File: src/rtl/sata_test_pkg.sv
// Shared definitions for the SATA DMA test engines: LFSR constants, FSM encoding
// and the pattern step function used by both the generator and the TX data path.
package sata_test_pkg;

  localparam logic [31:0] LFSR_MASK     = 32'h8020_0003;
  localparam logic [31:0] SEED_ZERO_SUB = 32'hFFFF_FFFF;

  typedef enum logic [2:0] {
    ST_IDLE  = 3'd0,
    ST_TX    = 3'd1,
    ST_RX    = 3'd2,
    ST_DRAIN = 3'd3,
    ST_FIN   = 3'd4
  } state_t;

  // An all-zero LFSR would lock up, so a zero seed is replaced in LFSR mode.
  function automatic logic [31:0] seed_sub(input logic mode, input logic [31:0] seed);
    return (mode && seed == 32'h0) ? SEED_ZERO_SUB : seed;
  endfunction

  // Right-shifting Galois LFSR in mode 1, plain increment in mode 0.
  function automatic logic [31:0] pattern_next(input logic mode, input logic [31:0] value);
    if (mode) return {1'b0, value[31:1]} ^ (value[0] ? LFSR_MASK : 32'h0);
    return value + 32'd1;
  endfunction

endpackage

File: src/rtl/sata_pattern_gen.sv
// Pattern state register shared by the TX generator and the RX checker.
// load takes priority over advance; mode is sampled on every load/advance.
module sata_pattern_gen
  import sata_test_pkg::*;
(
  input  logic        clk,
  input  logic        rst_n,
  input  logic        load,
  input  logic        advance,
  input  logic        mode,
  input  logic [31:0] seed,
  output logic [31:0] value
);

  always_ff @(posedge clk or negedge rst_n) begin
    if (!rst_n)       value <= SEED_ZERO_SUB;
    else if (load)    value <= seed_sub(mode, seed);
    else if (advance) value <= pattern_next(mode, value);
  end

endmodule

File: src/rtl/sata_dma_pattern_engine.sv
// DMA pattern engine: writes an incrementing/LFSR dword stream to the TX FIFO
// or checks the same stream read back from the RX FIFO, counting mismatches.
module sata_dma_pattern_engine
  import sata_test_pkg::*;
#(
  parameter int CNT_W = 16
) (
  input  logic             CLK,
  input  logic             RESET,
  input  logic             START,
  input  logic             DIR,
  input  logic             MODE,
  input  logic [31:0]      SEED,
  input  logic [CNT_W-1:0] DWORD_COUNT,
  input  logic             ABORT,
  input  logic             WRITE_HOLD_IN,
  input  logic             READ_HOLD_IN,
  output logic [31:0]      DMA_TX_DATA_OUT,
  output logic             DMA_TX_WEN_OUT,
  input  logic [31:0]      DMA_RX_DATA_IN,
  output logic             DMA_RX_REN_OUT,
  output logic             BUSY,
  output logic             DONE,
  output logic [CNT_W-1:0] ERR_COUNT,
  output logic [CNT_W-1:0] FIRST_ERR_INDEX,
  output logic             ERR_SEEN
);

  state_t           state, state_next;
  logic             wen, ren;
  logic             start_acc, cmp_en, mismatch;
  logic             mode_q, rd_pending;
  logic [CNT_W-1:0] last_idx, idx, cmp_idx;
  logic [31:0]      gen_value;

  // ABORT wins over START even in IDLE.
  assign start_acc = (state == ST_IDLE) && START && !ABORT;
  // A pending read compare is dropped if the transfer is being cancelled.
  assign cmp_en    = rd_pending && !ABORT;
  assign mismatch  = DMA_RX_DATA_IN != gen_value;

  assign DMA_TX_WEN_OUT = wen;
  assign DMA_RX_REN_OUT = ren;

  sata_pattern_gen u_gen (
    .clk     (CLK),
    .rst_n   (RESET),
    .load    (start_acc),
    .advance (wen || cmp_en),
    .mode    (start_acc ? MODE : mode_q),
    .seed    (SEED),
    .value   (gen_value)
  );

  always_ff @(posedge CLK or negedge RESET) begin
    if (!RESET) state <= ST_IDLE;
    else        state <= state_next;
  end

  always_comb begin
    // NOTE: every signal written here gets a default first, so no latch is inferred.
    state_next = state;
    wen        = 1'b0;
    ren        = 1'b0;
    case (state)
      ST_IDLE: begin
        if (start_acc) begin
          if (DWORD_COUNT == '0) state_next = ST_FIN;
          else                   state_next = DIR ? ST_RX : ST_TX;
        end
      end
      ST_TX: begin
        wen = !WRITE_HOLD_IN && !ABORT;
        if (ABORT)                         state_next = ST_IDLE;
        else if (wen && idx == last_idx)   state_next = ST_FIN;
      end
      ST_RX: begin
        ren = !READ_HOLD_IN && !ABORT;
        if (ABORT)                         state_next = ST_IDLE;
        else if (ren && idx == last_idx)   state_next = ST_DRAIN;
      end
      ST_DRAIN: state_next = ABORT ? ST_IDLE : ST_FIN;
      ST_FIN:   state_next = ST_IDLE;
      default:  state_next = ST_IDLE;
    endcase
  end

  always_ff @(posedge CLK or negedge RESET) begin
    if (!RESET) begin
      mode_q          <= 1'b0;
      rd_pending      <= 1'b0;
      last_idx        <= '0;
      idx             <= '0;
      cmp_idx         <= '0;
      DMA_TX_DATA_OUT <= '0;
      BUSY            <= 1'b0;
      DONE            <= 1'b0;
      ERR_COUNT       <= '0;
      FIRST_ERR_INDEX <= '0;
      ERR_SEEN        <= 1'b0;
    end else begin
      // NOTE: non-blocking assignments make every register here see pre-edge values.
      BUSY       <= state_next != ST_IDLE;
      DONE       <= state_next == ST_FIN;
      rd_pending <= ren;
      if (start_acc) begin
        mode_q          <= MODE;
        last_idx        <= DWORD_COUNT - 1'b1;
        idx             <= '0;
        cmp_idx         <= '0;
        ERR_COUNT       <= '0;
        FIRST_ERR_INDEX <= '0;
        ERR_SEEN        <= 1'b0;
        if (!DIR) DMA_TX_DATA_OUT <= seed_sub(MODE, SEED);
      end else begin
        if (wen) begin
          idx             <= idx + 1'b1;
          DMA_TX_DATA_OUT <= pattern_next(mode_q, gen_value);
        end
        if (ren) idx <= idx + 1'b1;
        if (cmp_en) begin
          cmp_idx <= cmp_idx + 1'b1;
          if (mismatch) begin
            if (ERR_COUNT != '1) ERR_COUNT <= ERR_COUNT + 1'b1;
            if (!ERR_SEEN) begin
              ERR_SEEN        <= 1'b1;
              FIRST_ERR_INDEX <= cmp_idx;
            end
          end
        end
      end
    end
  end

endmodule
File: config.mk
export PLATFORM = ihp-sg13g2
export DESIGN_NAME = sata_dma_pattern_engine
export DESIGN_NICKNAME = d
export VERILOG_FILES = /design/src/rtl/sata_test_pkg.sv /design/src/rtl/sata_pattern_gen.sv /design/src/rtl/sata_dma_pattern_engine.sv
export SDC_FILE = /design/constraint.sdc
export NUM_CORES = 1
export LEC_CHECK = 0
export ABC_AREA = 1
export ABC_CLOCK_PERIOD_IN_PS = 4300
export BUFFER_PORTS_ARGS = -buffer_cell sg13g2_buf_2
export CORE_MARGIN = 25
export CORE_UTILIZATION = 45
export CTS_BUF_LIST = sg13g2_buf_16
export DETAILED_ROUTE_END_ITERATION = 10
export PLACE_DENSITY = 0.63
export SLEW_MARGIN = 5
export SYNTH_ARGS = -nofsm -noshare
export SYNTH_HDL_FRONTEND = slang
export SYNTH_HIERARCHICAL = 1
export SYNTH_SLANG_ARGS = --single-unit
File: constraint.sdc
create_clock -name CLK -period 4.3 [get_ports CLK]
set_input_delay 0.43 -clock CLK [delete_from_list [all_inputs] [get_ports CLK]]
set_output_delay 0.43 -clock CLK [all_outputs]
set_load 0.005 [all_outputs]
File: ihp-sg13g2_excerpts/config.mk
# Some lines of ihp-sg13g2/config.mk
# The design's config.mk overrides what is set with ?=.
export DONT_USE_CELLS += \
sg13g2_lgcp_1 \
sg13g2_sighold \
sg13g2_slgcp_1 \
sg13g2_dfrbp_2
export IO_PLACER_V ?= Metal2
export IO_PLACER_H ?= Metal3
export MIN_ROUTING_LAYER    ?= Metal2
export MAX_ROUTING_LAYER    ?= Metal5
File: ihp-sg13g2_excerpts/tech.lef
# Some lines of ihp-sg13g2/lef/sg13g2_tech.lef
LAYER Metal2
  TYPE ROUTING ;
  DIRECTION VERTICAL ;
  PITCH 0.48 ;
  WIDTH 0.20 ;
END Metal2
LAYER Metal3
  TYPE ROUTING ;
  DIRECTION HORIZONTAL ;
  PITCH 0.42 ;
  WIDTH 0.20 ;
END Metal3
LAYER Metal4
  TYPE ROUTING ;
  DIRECTION VERTICAL ;
  PITCH 0.48 ;
  WIDTH 0.20 ;
END Metal4
LAYER Metal5
  TYPE ROUTING ;
  DIRECTION HORIZONTAL ;
  PITCH 0.42 ;
  WIDTH 0.20 ;
END Metal5
# Some lines of ihp-sg13g2/lef/sg13g2_stdcell.lef
SITE CoreSite
  CLASS CORE ;
  SIZE 0.48 BY 3.78 ;
END CoreSite
File: ihp-sg13g2_excerpts/setRC.tcl
# Some lines of ihp-sg13g2/setRC.tcl
# kohm/um and pF/um, for estimates until the routed wires are extracted.
set_layer_rc -layer Metal2 -resistance 2.53519E-03 -capacitance 1.69121E-04
set_layer_rc -layer Metal3 -resistance 1.54329E-03 -capacitance 1.82832E-04
set_layer_rc -layer Metal4 -resistance 6.31424E-04 -capacitance 1.66454E-04
set_layer_rc -layer Metal5 -resistance 6.84051E-04 -capacitance 8.57431E-05
set_wire_rc -signal -resistance 2.07259E-03 -capacitance 1.73072E-04
set_wire_rc -clock -resistance 2.48603E-03 -capacitance 1.44812E-04
File: ihp-sg13g2_excerpts/cells.lib
/* An excerpt, not the whole library; the values are those that the flow read. It holds, for a
   selection of cell families, the type with the most instances after synthesis (run 1). Some cells
   of the worst setup path after layout (run 1) are included. Some of that path's arcs have their
   delay table, with only the index points near the path's slews and loads. Of an arc's conditions,
   only those that set its delay on the path are kept. Further tables are examples, with their first
   few index points only. Other cells, attributes and tables are omitted. */
/* ihp-sg13g2/lib/sg13g2_stdcell_typ_1p20V_25C.lib */
library (sg13g2_stdcell_typ_1p20V_25C) {
  delay_model : table_lookup;
  capacitive_load_unit (1,pf);
  leakage_power_unit : "1pW";
  time_unit : "1ns";
  voltage_unit : "1V";
  input_threshold_pct_fall : 50;
  input_threshold_pct_rise : 50;
  nom_temperature : 25;
  nom_voltage : 1.2;
  output_threshold_pct_fall : 50;
  output_threshold_pct_rise : 50;
  slew_lower_threshold_pct_fall : 20;
  slew_lower_threshold_pct_rise : 20;
  slew_upper_threshold_pct_fall : 80;
  slew_upper_threshold_pct_rise : 80;
  operating_conditions (sg13g2_stdcell_typ_1p20V_25C) {
    process : 1;
    temperature : 25;
    voltage : 1.2;
  }
  power_lut_template (POWER_7x7ds1) {
    variable_1 : input_transition_time;
    variable_2 : total_output_net_capacitance;
  }
  lu_table_template (TIMING_DELAY_7x7ds1) {
    variable_1 : input_net_transition;
    variable_2 : total_output_net_capacitance;
  }
  power_lut_template (passive_POWER_7x1ds1) {
    variable_1 : input_transition_time;
  }
  cell (sg13g2_a22oi_1) {
    area : 10.8486;
    pin (Y) {
      direction : "output";
      function : "!((A1*A2)+(B1*B2))";
      max_capacitance : 0.3;
      timing () {
        related_pin : "B2";
        timing_sense : negative_unate;
        timing_type : combinational;
        when : "(A1 * !A2)";
        cell_rise (TIMING_DELAY_7x7ds1) {
          index_1 ("0.0186, 0.0966");
          index_2 ("0.001, 0.0234");
          values ( \
            "0.0488768, 0.181292", \
            "0.0767183, 0.216653" \
          );
        }
      }
    }
    pin (A1) {
      direction : "input";
      capacitance : 0.00310361;
    }
    pin (A2) {
      direction : "input";
      capacitance : 0.00309569;
    }
    pin (B1) {
      direction : "input";
      capacitance : 0.00303787;
    }
    pin (B2) {
      direction : "input";
      capacitance : 0.00301539;
    }
  }
  cell (sg13g2_dfrbpq_1) {
    area : 48.9888;
    cell_leakage_power : 510.516;
    pin (Q) {
      direction : "output";
      function : "IQ";
      max_capacitance : 0.3;
      timing () {
        related_pin : "CLK";
        timing_sense : non_unate;
        timing_type : rising_edge;
        cell_fall (TIMING_DELAY_7x7ds1) {
          index_1 ("0.0186, 0.0966");
          index_2 ("0.0234, 0.039");
          values ( \
            "0.209118, 0.243731", \
            "0.246853, 0.281603" \
          );
        }
      }
    }
    pin (CLK) {
      direction : "input";
      capacitance : 0.00276968;
      internal_power () {
        rise_power (passive_POWER_7x1ds1) {
          index_1 ("0.0186, 0.0966");
          values ( \
            "0.0110468, 0.0106605" \
          );
        }
      }
    }
    pin (D) {
      direction : "input";
      capacitance : 0.00141962;
    }
    pin (RESET_B) {
      direction : "input";
      capacitance : 0.00508666;
    }
    ff (IQ,IQN) {
      clear : "RESET_B'";
      clocked_on : "CLK";
      next_state : "D";
    }
  }
  cell (sg13g2_inv_1) {
    area : 5.4432;
    cell_leakage_power : 63.0032;
    pin (Y) {
      direction : "output";
      function : "!(A)";
      max_capacitance : 0.3;
      timing () {
        related_pin : "A";
        timing_sense : negative_unate;
        timing_type : combinational;
        cell_fall (TIMING_DELAY_7x7ds1) {
          index_1 ("0.0966, 0.174");
          index_2 ("0.001, 0.0234");
          values ( \
            "0.0396842, 0.11785", \
            "0.0504068, 0.151895" \
          );
        }
      }
    }
    pin (A) {
      direction : "input";
      capacitance : 0.00286745;
    }
  }
  cell (sg13g2_nand2_1) {
    area : 7.2576;
    cell_leakage_power : 81.2456;
    pin (Y) {
      direction : "output";
      function : "!(A*B)";
      max_capacitance : 0.3;
      timing () {
        related_pin : "A";
        timing_sense : negative_unate;
        timing_type : combinational;
        cell_rise (TIMING_DELAY_7x7ds1) {
          index_1 ("0.0186, 0.0966, 0.174");
          index_2 ("0.001, 0.0234, 0.039");
          values ( \
            "0.022718, 0.0868603, 0.130096", \
            "0.0437056, 0.129513, 0.174291", \
            "0.0541793, 0.163308, 0.213434" \
          );
        }
      }
      internal_power () {
        related_pin : "B";
        rise_power (POWER_7x7ds1) {
          index_1 ("0.0186, 0.0966");
          index_2 ("0.001, 0.0234, 0.039");
          values ( \
            "0.00191815, 0.00206323, 0.00203896", \
            "0.00176814, 0.00192937, 0.00193448" \
          );
        }
      }
    }
    pin (A) {
      direction : "input";
      capacitance : 0.00288593;
    }
    pin (B) {
      direction : "input";
      capacitance : 0.00297812;
    }
  }
  cell (sg13g2_nand3_1) {
    area : 9.072;
    pin (Y) {
      direction : "output";
      function : "!(A*B*C)";
      max_capacitance : 0.3;
      timing () {
        related_pin : "A";
        timing_sense : negative_unate;
        timing_type : combinational;
        cell_fall (TIMING_DELAY_7x7ds1) {
          index_1 ("0.0186, 0.0966, 0.174, 0.3294, 0.6408");
          index_2 ("0.001, 0.0234");
          values ( \
            "0.0439296, 0.180243", \
            "0.0694206, 0.217081", \
            "0.0856332, 0.252329", \
            "0.108146, 0.311207", \
            "0.140848, 0.401689" \
          );
        }
      }
    }
    pin (A) {
      direction : "input";
      capacitance : 0.00287977;
    }
    pin (B) {
      direction : "input";
      capacitance : 0.00300949;
    }
    pin (C) {
      direction : "input";
      capacitance : 0.00297917;
    }
  }
  cell (sg13g2_nor2_1) {
    area : 7.2576;
    cell_leakage_power : 82.9235;
    pin (Y) {
      direction : "output";
      function : "!(A+B)";
      max_capacitance : 0.3;
    }
    pin (A) {
      direction : "input";
      capacitance : 0.00304068;
    }
    pin (B) {
      direction : "input";
      capacitance : 0.00291906;
    }
  }
  cell (sg13g2_nor3_2) {
    area : 16.3296;
    pin (Y) {
      direction : "output";
      function : "!(A+B+C)";
      max_capacitance : 0.6;
      timing () {
        related_pin : "C";
        timing_sense : negative_unate;
        timing_type : combinational;
        cell_rise (TIMING_DELAY_7x7ds1) {
          index_1 ("0.0186, 0.0966, 0.174, 0.3294, 0.6408");
          index_2 ("0.001, 0.0468, 0.078");
          values ( \
            "0.0462979, 0.253526, 0.390759", \
            "0.0695274, 0.282839, 0.420789", \
            "0.0837911, 0.313448, 0.451341", \
            "0.103388, 0.372808, 0.514885", \
            "0.131708, 0.469908, 0.631673" \
          );
        }
      }
    }
    pin (A) {
      direction : "input";
      capacitance : 0.00575969;
    }
    pin (B) {
      direction : "input";
      capacitance : 0.0057518;
    }
    pin (C) {
      direction : "input";
      capacitance : 0.00557185;
    }
  }
}
---- The excerpt's cells in the synthesized netlist (run 1) ----
cells by type
  cell type         count  area of all instances (µm²)
  inv_1             202    1099.5
  nand2_1           153    1110.4
  dfrbpq_1          151    7397.3
  nor2_1            122    885.4
  nand3_1           72     653.2
  a22oi_1           50     542.4
  nor3_2            11     179.6
  other types (23)  491    5020.4
  all cells         1252   16888.4

---- Worst setup path after layout (run 1), arc by arc ----
Loads are pin plus wire capacitance. Wire resistance can move a delay away from a plain table lookup.
launch
  path kind ............................... reg-to-reg
  launch clock arrival .................... 0.2862 ns
arcs
  cell type  timing arc  edge in and out  input wire delay (ns)  slew at the input (ns)  fanout  load capacitance (pF)  arc delay (ns)  arrival at the output (ns)
  dfrbpq_1   CLK to Q    rise to fall     0.0000                 0.0208                  6       0.0268                 0.2176          0.5037
  inv_1      A to Y      fall to rise     0.0001                 0.0877                  3       0.0382                 0.1646          0.6684
  nand2_2    A to Y      rise to fall     0.0004                 0.1625                  2       0.0095                 0.0849          0.7537
  nor3_2     C to Y      fall to rise     0.0000                 0.0617                  4       0.0170                 0.1326          0.8863
  nand4_1    A to Y      rise to fall     0.0002                 0.1403                  3       0.0152                 0.2169          1.1034
  nor3_2     C to Y      fall to rise     0.0002                 0.2055                  4       0.0186                 0.1792          1.2828
  nand4_1    A to Y      rise to fall     0.0003                 0.1673                  4       0.0177                 0.2486          1.5317
  nor3_2     C to Y      fall to rise     0.0002                 0.2336                  4       0.0175                 0.1797          1.7115
  nand4_1    A to Y      rise to fall     0.0002                 0.1650                  4       0.0201                 0.2691          1.9808
  nor3_2     C to Y      fall to rise     0.0002                 0.2630                  3       0.0123                 0.1574          2.1385
  nand4_1    A to Y      rise to fall     0.0001                 0.1401                  4       0.0180                 0.2409          2.3794
  nor3_2     C to Y      fall to rise     0.0002                 0.2401                  6       0.0226                 0.2081          2.5878
  nand3_1    A to Y      rise to fall     0.0003                 0.1953                  5       0.0227                 0.2550          2.8431
  nor3_2     C to Y      fall to rise     0.0003                 0.2265                  3       0.0151                 0.1652          3.0085
  inv_1      A to Y      rise to fall     0.0001                 0.1503                  2       0.0067                 0.0711          3.0798
  nand2_1    A to Y      fall to rise     0.0000                 0.0488                  1       0.0036                 0.0394          3.1192
  nand3_1    A to Y      rise to fall     0.0000                 0.0326                  1       0.0048                 0.0722          3.1914
  a22oi_1    B2 to Y     fall to rise     0.0000                 0.0736                  1       0.0049                 0.0925          3.2840
at the end point
  arrival ................................. 3.2840 ns
  data required time ...................... 4.4431 ns
  setup slack ............................. 1.1591 ns

==> results of run 1 <==
## layout make-up
| type | instances | area, µm² |
|---|---|---|
| Multi-Input combinational cell | 845 | 7870 |
| Clock buffer | 49 | 2220 |
| Inverter | 203 | 1110 |
| Sequential cell | 151 | 7400 |
| Clock inverter | 9 | 49.0 |
| Timing Repair Buffer | 258 | 2160 |
| Fill cell | 2064 | 15700 |
## cell usage after synthesis
library cell | number | area [µm²]
a21o_1 | 13 | 165
a21oi_1 | 104 | 943
a221oi_1 | 19 | 276
a22oi_1 | 50 | 542
and2_1 | 4 | 36.3
and3_1 | 1 | 12.7
buf_1 | 44 | 319
buf_16 | 2 | 90.7
buf_2 | 1 | 9.07
buf_4 | 3 | 43.5
buf_8 | 1 | 23.6
dfrbpq_1 | 151 | 7400
dlygate4sd2_1 | 2 | 29.0
inv_1 | 202 | 1100
inv_2 | 1 | 7.26
nand2_1 | 153 | 1110
nand2_2 | 3 | 32.7
nand2b_1 | 41 | 372
nand3_1 | 72 | 653
nand3b_1 | 1 | 12.7
nand4_1 | 21 | 229
nor2_1 | 122 | 885
nor2_2 | 2 | 21.8
nor2b_1 | 13 | 118
nor3_1 | 45 | 408
nor3_2 | 11 | 180
nor4_1 | 19 | 207
o21ai_1 | 97 | 880
xnor2_1 | 32 | 464
xor2_1 | 22 | 319
## metrics by stage
step / util, % / setup slack (ns) / hold WS, ns
5_1_grt: 57.0 / 0.758 / 0.234
4_1_cts: 57.0 / 1.19 / 0.290
3_5_place_dp: 50.8 / 1.08 / 0.285
3_3_place_gp: 50.8 / 1.25 / 0.280
2_1_floorplan: - / 1.65 / 0.273
6_report: 57.0 / 1.16 / 0.287
## routing by layer
metal / share of wire [%] / vias up
Metal1: - / 4816
Metal2: 51 / 4322
Metal3: 45 / 251
Metal4: 3.7 / 2
Metal5: 0.039 / -
## power groups by stage
stage                     clock network [µW]  logic, µW  registers (µW)
after floorplan                            0        779            2480
after global placement                     0       1210            2510
after detailed placement                   0       1220            2520
after CTS                               2270       1230            2510
after global routing                    2350       1370            2530
final                                   2260       1230            2500
## cell usage in the layout (no fill, tap or decap), drive strengths merged
master,instances
nor4,19
nand3b,1
xnor2,32
nor2b,13
nand4,21
dfrbpq,151
o21ai,97
and2,4
nand2b,41
buf,307
nand2,156
nand3,72
and3,1
a21oi,104
nor2,124
a22oi,50
nor3,56
a21o,13
xor2,22
a221oi,19
inv,212
## registers in the layout, summed over array words and instances, names as in the netlist
signal,cells
BUSY,1
DMA_TX_DATA_OUT,32
DONE,1
ERR_COUNT,16
ERR_SEEN,1
FIRST_ERR_INDEX,16
cmp_idx,16
idx,16
last_idx,16
mode_q,1
rd_pending,1
state,2
u_gen/value,32
## worst paths after layout
check	from	end	slack [ns]	cells after the start
setup / recovery	u_gen/value[0]	DMA_TX_DATA_OUT[30]	1.16	17
hold / removal	DMA_TX_DATA_OUT[8]	DMA_TX_DATA_OUT[8]	0.29	2
setup reg to reg	u_gen/value[0]	DMA_TX_DATA_OUT[30]	1.16	17
hold reg to reg	DMA_TX_DATA_OUT[8]	DMA_TX_DATA_OUT[8]	0.29	2
max in group asynchronous	RESET	last_idx[15]	2.89	5
min in group asynchronous	RESET	DMA_TX_DATA_OUT[8]	0.40	1
## kinds of logic (layout without fill, tap and decap cells)
| kind of cell | Yosys count | after routing | synth area share (%) |
|---|---|---|---|
| xor+xnor | 54 | 54 | 4.64 |
| buf+inv | 256 | 519 | 9.60 |
| compound gates | 283 | 283 | 16.6 |
| flops | 151 | 151 | 43.8 |
| simple gates | 508 | 508 | 25.3 |
## worst register-to-register path, stage by stage, from the launching register on
cell	delay (ns)
dfrbpq_1	0.22
inv_1	0.16
nand2_2	0.09
nor3_2	0.13
nand4_1	0.22
nor3_2	0.18
nand4_1	0.25
nor3_2	0.18
nand4_1	0.27
nor3_2	0.16
nand4_1	0.24
nor3_2	0.21
nand3_1	0.26
nor3_2	0.17
inv_1	0.07
nand2_1	0.04
nand3_1	0.07
a22oi_1	0.09
==> flow_summary.toml, run 1 <==
[run_status]
outcome = "finished with violations"
violations = "max-fanout violations"

[clock_network]
cts_resized = 0
clockBufferDepth = 3
cts_tree = "done"
cts_hold_buffers = 0
clk_pin_slew_ns = 0.02
cts_setup_buffers = 0
htreeDepth = 5
cts_sinks = 151
clock_latency_ns = 0.30
cts-buffers-inserted = 49
clockRootBuffer = "buf_16"

[sta]
fin_skew_ns = 0.0291
maxSlewHeadroom_pct = 83.3
worstMarginPinSlew_ns = 0.419
drv_fanout = 1
rsz0062_at_grt = "false"
fin_tns_setup_ns = 0
setup_viol = 0
maxSlewViolCount = 0
final.min_clock_period_ns = 3.14
post-route-period-util_pct = 73.0
fmax_mhz = 318
hold_viol_final = 0

[power]
internal-power_uw = 4470
ir_drop_uv = 8130
finalPower_uw = 5990
power_frac_seq_pct = 41.8
p_switching_uw = 1520
powerDensity_nw_per_um2 = 288
p_comb_share_pct = 20.5
clkPwrFrac_pct = 37.8
power_leakage_uw = 1.10
swShare_pct = 25.3

[global_route]
grt_overflow_total = 0
grt_pass1_vias = 9284
antenna_found_initial = 0
grt_pass1_wl_um = 64900
gr-usage-metal3_pct = 15.5
gr-max-usage-layer = "Metal2"
use_metal2_pct = 23.6
grt_max_degree = 17
grt_use_total_pct = 9.58
gr-usage-metal4_pct = 0

[worst_setup_path]
required_ns = 4.44
max_stage_delay_ns = 0.27
worstPathCellList = "inv_1 -> nand2_2 -> nor3_2 -> nand4_1 -> nor3_2 -> nand4_1 -> nor3_2 -> nand4_1 -> nor3_2 -> nand4_1 -> nor3_2 -> nand3_1 -> nor3_2 -> inv_1 -> nand2_1 -> nand3_1 -> a22oi_1"
crit_top_cell = "nor3_2"
crit_slowest_cell = "nand4_1"
start_kind = "register"
crit_family = "simple AND/OR/NAND/NOR gates"
endpoint_kind = "register"
cp.arrival_ns = 3.28
path_buf_inv = 2
critPathMaxFanout = 6
critPathKind = "reg2reg"

[run]
drv_cap = 0

[drt]
wl_metal4_um = 1590
drtAntennaViolNets = 0
first_pass_iters = 4
metal3_length_um = 19600
wl_per_cell_um = 28.6
drc = 0
num_vias = 9391
drt_iter0_drc = 556
wl_metal2_um = 22100
wirelength_um = 43300
via_per_inst = 6.20

[die]
die-width_um = 244
io_pins = 157
start_util_pct = 46.3
n_tap_cell = 0
die_area_um2 = 59400
num_rows = 50
die_h_um = 244
core_area_um2 = 36500

[placed_design]
port_buffers = 156
dp_hpwl_um = 34800
place_inst = 1457
dpl-instance-area_um2 = 18500
globalplace.congestion = 0.563

[min_path]
hp-class = "reg2reg"

[synthesis]
ys_types = 30
ys_ff_latch = 151
synth_nets = 1340
syn_area_per_cell_um2 = 13.5
ys_seq_area_share_pct = 43.8
syn_area_um2 = 16900
yosysWarningCount = 4
netlist_instances = 1252

[finish]
fin_area_um2 = 20800
instances_no_fill = 1515
nets = 1596
antenna_cells = 0
drive_gt1_share_pct = 14.7
synthToLayoutAreaGrowth_pct = 23.2
(Power assumes the default switching activity.)
==> run 2: changes to the inputs <==
Settings changed: ABC_CLOCK_PERIOD_IN_PS 4300 to 3000.
Clock period 4.3 ns to 3 ns, I/O delays scaled along.
==> run 2 against run 1 <==
  * Die area unchanged
  * The flow still finishes with violations (max-fanout violations)
  * Global-route usage up 0.099 points
  * Critical path type unchanged
  * Power up 43%
  * Highest routed layer unchanged
==> flow_summary.toml, run 2 (synthesis gave the netlist of run 1 again) <==
[drt]
wl_metal4_um = 1940
drt_iter0_drc = 673
wirelength_um = 43500
wl_metal2_um = 21700
via_per_inst = 6.18
drc = 0
first_pass_iters = 5
metal3_length_um = 19800
drtAntennaViolNets = 0
num_vias = 9449
wl_per_cell_um = 28.4

[placed_design]
dp_hpwl_um = 34900
globalplace.congestion = 0.563
port_buffers = 156
place_inst = 1463

[clock_network]
htreeDepth = 5
cts_sinks = 151
clk_pin_slew_ns = 0.02
clock_latency_ns = 0.29
cts-buffers-inserted = 49
cts_tree = "done"
clockRootBuffer = "buf_16"
clockBufferDepth = 3

[global_route]
antenna_found_initial = 0
grt_use_total_pct = 9.68
grt_pass1_vias = 9476
grt_max_degree = 17
grt_pass1_wl_um = 65400
grt_overflow_total = 0

[die]
die_h_um = 244
start_util_pct = 46.3
die_area_um2 = 59400
n_tap_cell = 0
die-width_um = 244
num_rows = 50
io_pins = 157
core_area_um2 = 36500

[worst_setup_path]
crit_slowest_cell = "nand4_1"
cp.arrival_ns = 2.86
endpoint_kind = "register"
path_buf_inv = 3
required_ns = 3.17
critPathMaxFanout = 6
worstPathCellList = "inv_1 -> nand4_1 -> nor3_2 -> nand4_1 -> nor3_2 -> nand4_1 -> buf_2 -> nor3_2 -> nand3_1 -> nor3_2 -> nand3_1 -> buf_4 -> nor2_2 -> nand2_1 -> xnor2_1 -> o21ai_1 -> nand2_1 -> nand2_1"
crit_top_cell = "nor3_2"
max_stage_delay_ns = 0.27
crit_family = "simple AND/OR/NAND/NOR gates"
start_kind = "register"
critPathKind = "reg2reg"

[sta]
fin_tns_setup_ns = 0
fin_skew_ns = 0.00773
maxSlewViolCount = 0
maxSlewHeadroom_pct = 82.2
post-route-period-util_pct = 89.5
hold_viol_final = 0
worstMarginPinSlew_ns = 0.447
final.min_clock_period_ns = 2.68
whs_ns = 0.195
drv_fanout = 1
setup_viol = 0
fmax_mhz = 373

[finish]
instances_no_fill = 1530
seq_area_um2 = 7400
nets = 1611
final_common_cell = "inv_1"
top_regs = "DMA_TX_DATA_OUT (32), u_gen/value (32)"
drive_gt1_share_pct = 14.8
most-common-layout-cells = "inv_1, buf_2, nand2_1"
antenna_cells = 0
multi_input_area_um2 = 7870
synthToLayoutAreaGrowth_pct = 23.9
fillCellCount = 2070

[power]
power_frac_seq_pct = 41.9
swShare_pct = 25.3
ir_drop_uv = 13700
clkPwrFrac_pct = 37.6
power_leakage_uw = 1.09
powerDensity_nw_per_um2 = 410
p_switching_uw = 2170
internal-power_uw = 6410
finalPower_uw = 8590
p_comb_share_pct = 20.5

[run_status]
outcome = "finished with violations"
violations = "max-fanout violations"

[min_path]
hp-class = "in2reg"

[run]
drv_cap = 0
==> run 2: changes by cell type in the layout (fill, tap and decap cells not counted), sizes merged <==
cell	before	now
buf	307	322
==> run 2: per-stage QoR <==
| step | utilization, % | area [µm²] | setup slack, ns |
|---|---|---|---|
| final | 57.4 | 20900 | 0.315 |
| after global routing | 57.4 | 20900 | -0.00902 |
| after CTS | 57.2 | 20800 | 0.179 |
| after detailed placement | 50.9 | 18600 | 0.195 |
| after global placement | 50.9 | 18600 | 0.292 |
| after floorplan | - | 16900 | 0.350 |
==> run 2: cell type report <==
class | instances | area share (%)
multi-input combinational | 845 | 37.6
sequential | 151 | 35.4
inverter | 203 | 5.30
clock inverter | 9 | 0.234
timing repair buffer | 273 | 10.9
clock buffer | 49 | 10.6
==> run 2: worst reg2reg max path: stages (launching register included) <==
cell and delay (ns):
dfrbpq_1 0.18, inv_1 0.12, nand4_1 0.27, nor3_2 0.16, nand4_1 0.22, nor3_2 0.19
nand4_1 0.14, buf_2 0.12, nor3_2 0.11, nand3_1 0.17, nor3_2 0.15, nand3_1 0.10
buf_4 0.11, nor2_2 0.11, nand2_1 0.09, xnor2_1 0.10, o21ai_1 0.11, nand2_1 0.08
nand2_1 0.04
==> run 2: repair_timing <==
action	4_1_cts	5_1_grt
resized for setup	0	1
setup endpoints to repair	0	9
setup buffers	0	9
hold buffers	0	0
==> run 2: path summary, 6_finish.rpt <==
check | cells after the start | slack (ns) | end | start
min in group asynchronous | 2 | 0.48 | DMA_TX_DATA_OUT[25] | RESET
worst min register to register | 2 | 0.29 | DMA_TX_DATA_OUT[2] | DMA_TX_DATA_OUT[2]
worst min-delay path | 3 | 0.19 | last_idx[13] | DWORD_COUNT[13]
max in group asynchronous | 4 | 1.89 | idx[12] | RESET
worst max register to register | 18 | 0.32 | u_gen/value[26] | u_gen/value[3]
worst max-delay path | 18 | 0.32 | u_gen/value[26] | u_gen/value[3]
==> run 2: per-layer routing <==
| layer | share of wire, % | GRT usage (%) | up-vias |
|---|---|---|---|
| Metal1 | - | - | 4824 |
| Metal2 | 50 | 23.3 | 4336 |
| Metal3 | 46 | 15.9 | 287 |
| Metal4 | 4.5 | 0.273 | 2 |
| Metal5 | 0.055 | 0 | - |
==> run 2: power groups by stage <==
stage | Clock [µW] | Combinational [µW] | Sequential [µW]
finish | 3230 | 1760 | 3600
global route | 3340 | 1970 | 3640
CTS | 3240 | 1760 | 3600
detailed placement | 0 | 1750 | 3610
global placement | 0 | 1740 | 3610
floorplan | 0 | 1120 | 3560
==> run 3: changes to the inputs <==
--- a/config.mk
+++ b/config.mk
@@ -7,6 +7,4 @@
 export LEC_CHECK = 0
-export ABC_AREA = 1
 export ABC_CLOCK_PERIOD_IN_PS = 3000
 export BUFFER_PORTS_ARGS = -buffer_cell sg13g2_buf_2
-export CORE_MARGIN = 25
 export CORE_UTILIZATION = 45
@@ -14,3 +12,3 @@
 export DETAILED_ROUTE_END_ITERATION = 10
-export PLACE_DENSITY = 0.63
+export PLACE_DENSITY = 0.62
 export SLEW_MARGIN = 5
--- a/constraint.sdc
+++ b/constraint.sdc
@@ -3,2 +3,2 @@
 set_output_delay 0.3 -clock CLK [all_outputs]
-set_load 0.005 [all_outputs]
+set_load 0.02 [all_outputs]
==> run 3 against run 2 <==
  * The flow still finishes with violations (max-fanout violations)
  * Wire length grew 16%
  * First-iteration DRC count grew 25%
  * Flip-flop and latch count is the same
  * Clock power is essentially flat
  * Die area shrank 2.8%
  * Synthesized cell count grew 3.7%
  * Critical path depth shrank 9
  * Global-route usage grew 1.7 points
  * Clock skew grew 0.0083 ns
  * Sequential share of layout area shrank 2.2 points
  * Critical endpoint is now ERR_COUNT[14]
==> flow_summary.toml, run 3 <==
[run_status]
outcome = "finished with violations"
violations = "max-fanout violations"

[sta]
fmax_mhz = 450
maxSlewHeadroom_pct = 78.6
maxSlewViolCount = 0
post-route-period-util_pct = 74.1
rsz0062_at_grt = "false"
final.min_clock_period_ns = 2.22
fin_tns_setup_ns = 0
setup_viol = 0
worstMarginPinSlew_ns = 0.537
hold_viol_final = 0
drv_fanout = 1
fin_skew_ns = 0.0160

[finish]
drive_gt1_share_pct = 15.3
top_regs = "DMA_TX_DATA_OUT (32), u_gen/value (32)"
nets = 1590
final_util_pct = 54.4
antenna_cells = 0
most-common-layout-cells = "buf_2, dfrbpq_1, o21ai_1"
fillCellCount = 2348
final_common_cell = "buf_2"
synthToLayoutAreaGrowth_pct = 17.7

[clock_network]
cts_hold_buffers = 0
cts_setup_buffers = 0
clockRootBuffer = "buf_16"
clk_pin_slew_ns = 0.02
clockBufferDepth = 3
htreeDepth = 5
cts_sinks = 151
clock_latency_ns = 0.30
cts-buffers-inserted = 49
cts_tree = "done"
cts_resized = 0

[worst_setup_path]
crit_path_start = "u_gen/value[26]"
critPathMaxFanout = 8
regToRegSetupSlack_ns = 0.78
required_ns = 3.17
r2r-start = "u_gen/value[26]"
start_kind = "register"
cp.arrival_ns = 2.39
critPathKind = "reg2reg"
endpoint_kind = "register"
r2r-end = "ERR_COUNT[14]"
ff2ff_path_depth = 9

[drt]
via_per_inst = 6.97
drt_iter0_drc = 841
wl_per_cell_um = 33.5
num_vias = 10500
drc = 0
first_pass_iters = 5
metal3_length_um = 23000
wirelength_um = 50600
drtAntennaViolNets = 0
wl_metal4_um = 3110
wl_metal2_um = 23900

[placed_design]
globalplace.congestion = 0.540
dp_hpwl_um = 40100
port_buffers = 156

[synthesis]
ys_types = 36
ys_seq_area_share_pct = 39.0
syn_area_um2 = 19000
synth_area_leaders = "dfrbpq_1, o21ai_1, xnor2_1"
yosysTopAreaCellShare_pct = 39.0
synth_most_common_cell = "dfrbpq_1"
synthTopCellsByCount = "dfrbpq_1, o21ai_1, nor2_1"
synth-main-ff-cell = "dfrbpq_1"
ys_ff_latch = 151
syn_area_per_cell_um2 = 14.6
netlist_instances = 1298
yosysWarningCount = 4
synth_nets = 1386
yosysTopAreaCell = "dfrbpq_1"

[die]
n_tap_cell = 0
die-width_um = 240
die_h_um = 240
io_pins = 157
start_util_pct = 46.2
core_area_um2 = 41100
num_rows = 53
die_area_um2 = 57800

[global_route]
grt_overflow_total = 0
grt_use_total_pct = 11.4
grt_pass1_wl_um = 75600
antenna_found_initial = 0
grt_pass1_vias = 10500
grt_max_degree = 17

[power]
powerDensity_nw_per_um2 = 380
ir_drop_uv = 7470
power_leakage_uw = 1.30

[min_path]
holdPathEnd = "last_idx[0]"
hp-class = "in2reg"
hold_depth = 2
holdCritStartpoint = "DWORD_COUNT[0]"

[run]
drv_cap = 0
[run 3: cell types whose count changed after synthesis, sizes merged, moves of 19 or more]
cell    delta
o21ai     +33
nor4      +42
and2      +20
inv      -125
nand2b    -21
a21o      +28
a21oi     -48
nand2     -69
or2       +19
xnor2     +34
buf       +68
nor3      -22
nand4     +22
xor2      +30
[run 3: per-stage QoR]
stage	cell area, µm²	setup WS [ns]	hold WS [ns]	power, µW	cells
floorplan	19000	1.15	0.270	4660	1298
global placement	20100	0.805	0.282	5230	1451
detailed placement	20100	0.733	0.284	5240	1451
CTS	22300	0.836	0.166	8490	1509
global route	22300	0.629	0.162	8800	1509
finish	22300	0.778	0.203	8500	1509
[run 3: cells by family after synthesis]
| logic type | synth area share (%) |
|---|---|
| buffers and inverters | 8.38 |
| muxes | 1.53 |
| and+or+nand+nor | 26.8 |
| AOI/OAI and AO/OA | 15.3 |
| DFF | 39.0 |
| xor gates and xnor gates | 9.03 |
[run 3: worst max-delay path, cell delays in order, from the launching register on]
cell and delay (ns):
dfrbpq_1 0.22, inv_1 0.18, xor2_1 0.15, nor4_1 0.25, nand4_1 0.22, nor4_2 0.39
buf_1 0.24, buf_1 0.20, mux2_1 0.20, nor2b_1 0.05
[run 3: power by group]
part | internal [µW] | switching, µW
clock | 2370 | 856
combinational | 642 | 1100
sequential | 3260 | 267
total | 6270 | 2230
[run 3: worst max path at each step]
| stage | cells after the start | slack, ns | end |
|---|---|---|---|
| floorplan | 13 | 1.15 | u_gen/value[19] |
| global placement | 12 | 0.80 | u_gen/value[6] |
| detailed placement | 12 | 0.73 | u_gen/value[8] |
| CTS | 9 | 0.84 | ERR_COUNT[14] |
| global route | 11 | 0.63 | u_gen/value[3] |
| finish | 9 | 0.78 | ERR_COUNT[14] |
[run 3: per-layer routing]
layer / global-route usage, % / share of wire (%) / vias up
Metal1: - / - / 5063
Metal2: 27.6 / 47 / 4956
Metal3: 18.3 / 45 / 453
Metal4: 0.302 / 6.2 / 48
Metal5: 0.408 / 1.2 / -
[run 3: area by class of cell]
cell class | count | area (µm²) | area share [%]
Multi-Input combinational cell | 950 | 9990 | 44.7
Sequential cell | 151 | 7400 | 33.1
Inverter | 78 | 426 | 1.91
Clock buffer | 49 | 2220 | 9.95
Timing Repair Buffer | 272 | 2260 | 10.1
Clock inverter | 9 | 49.0 | 0.219
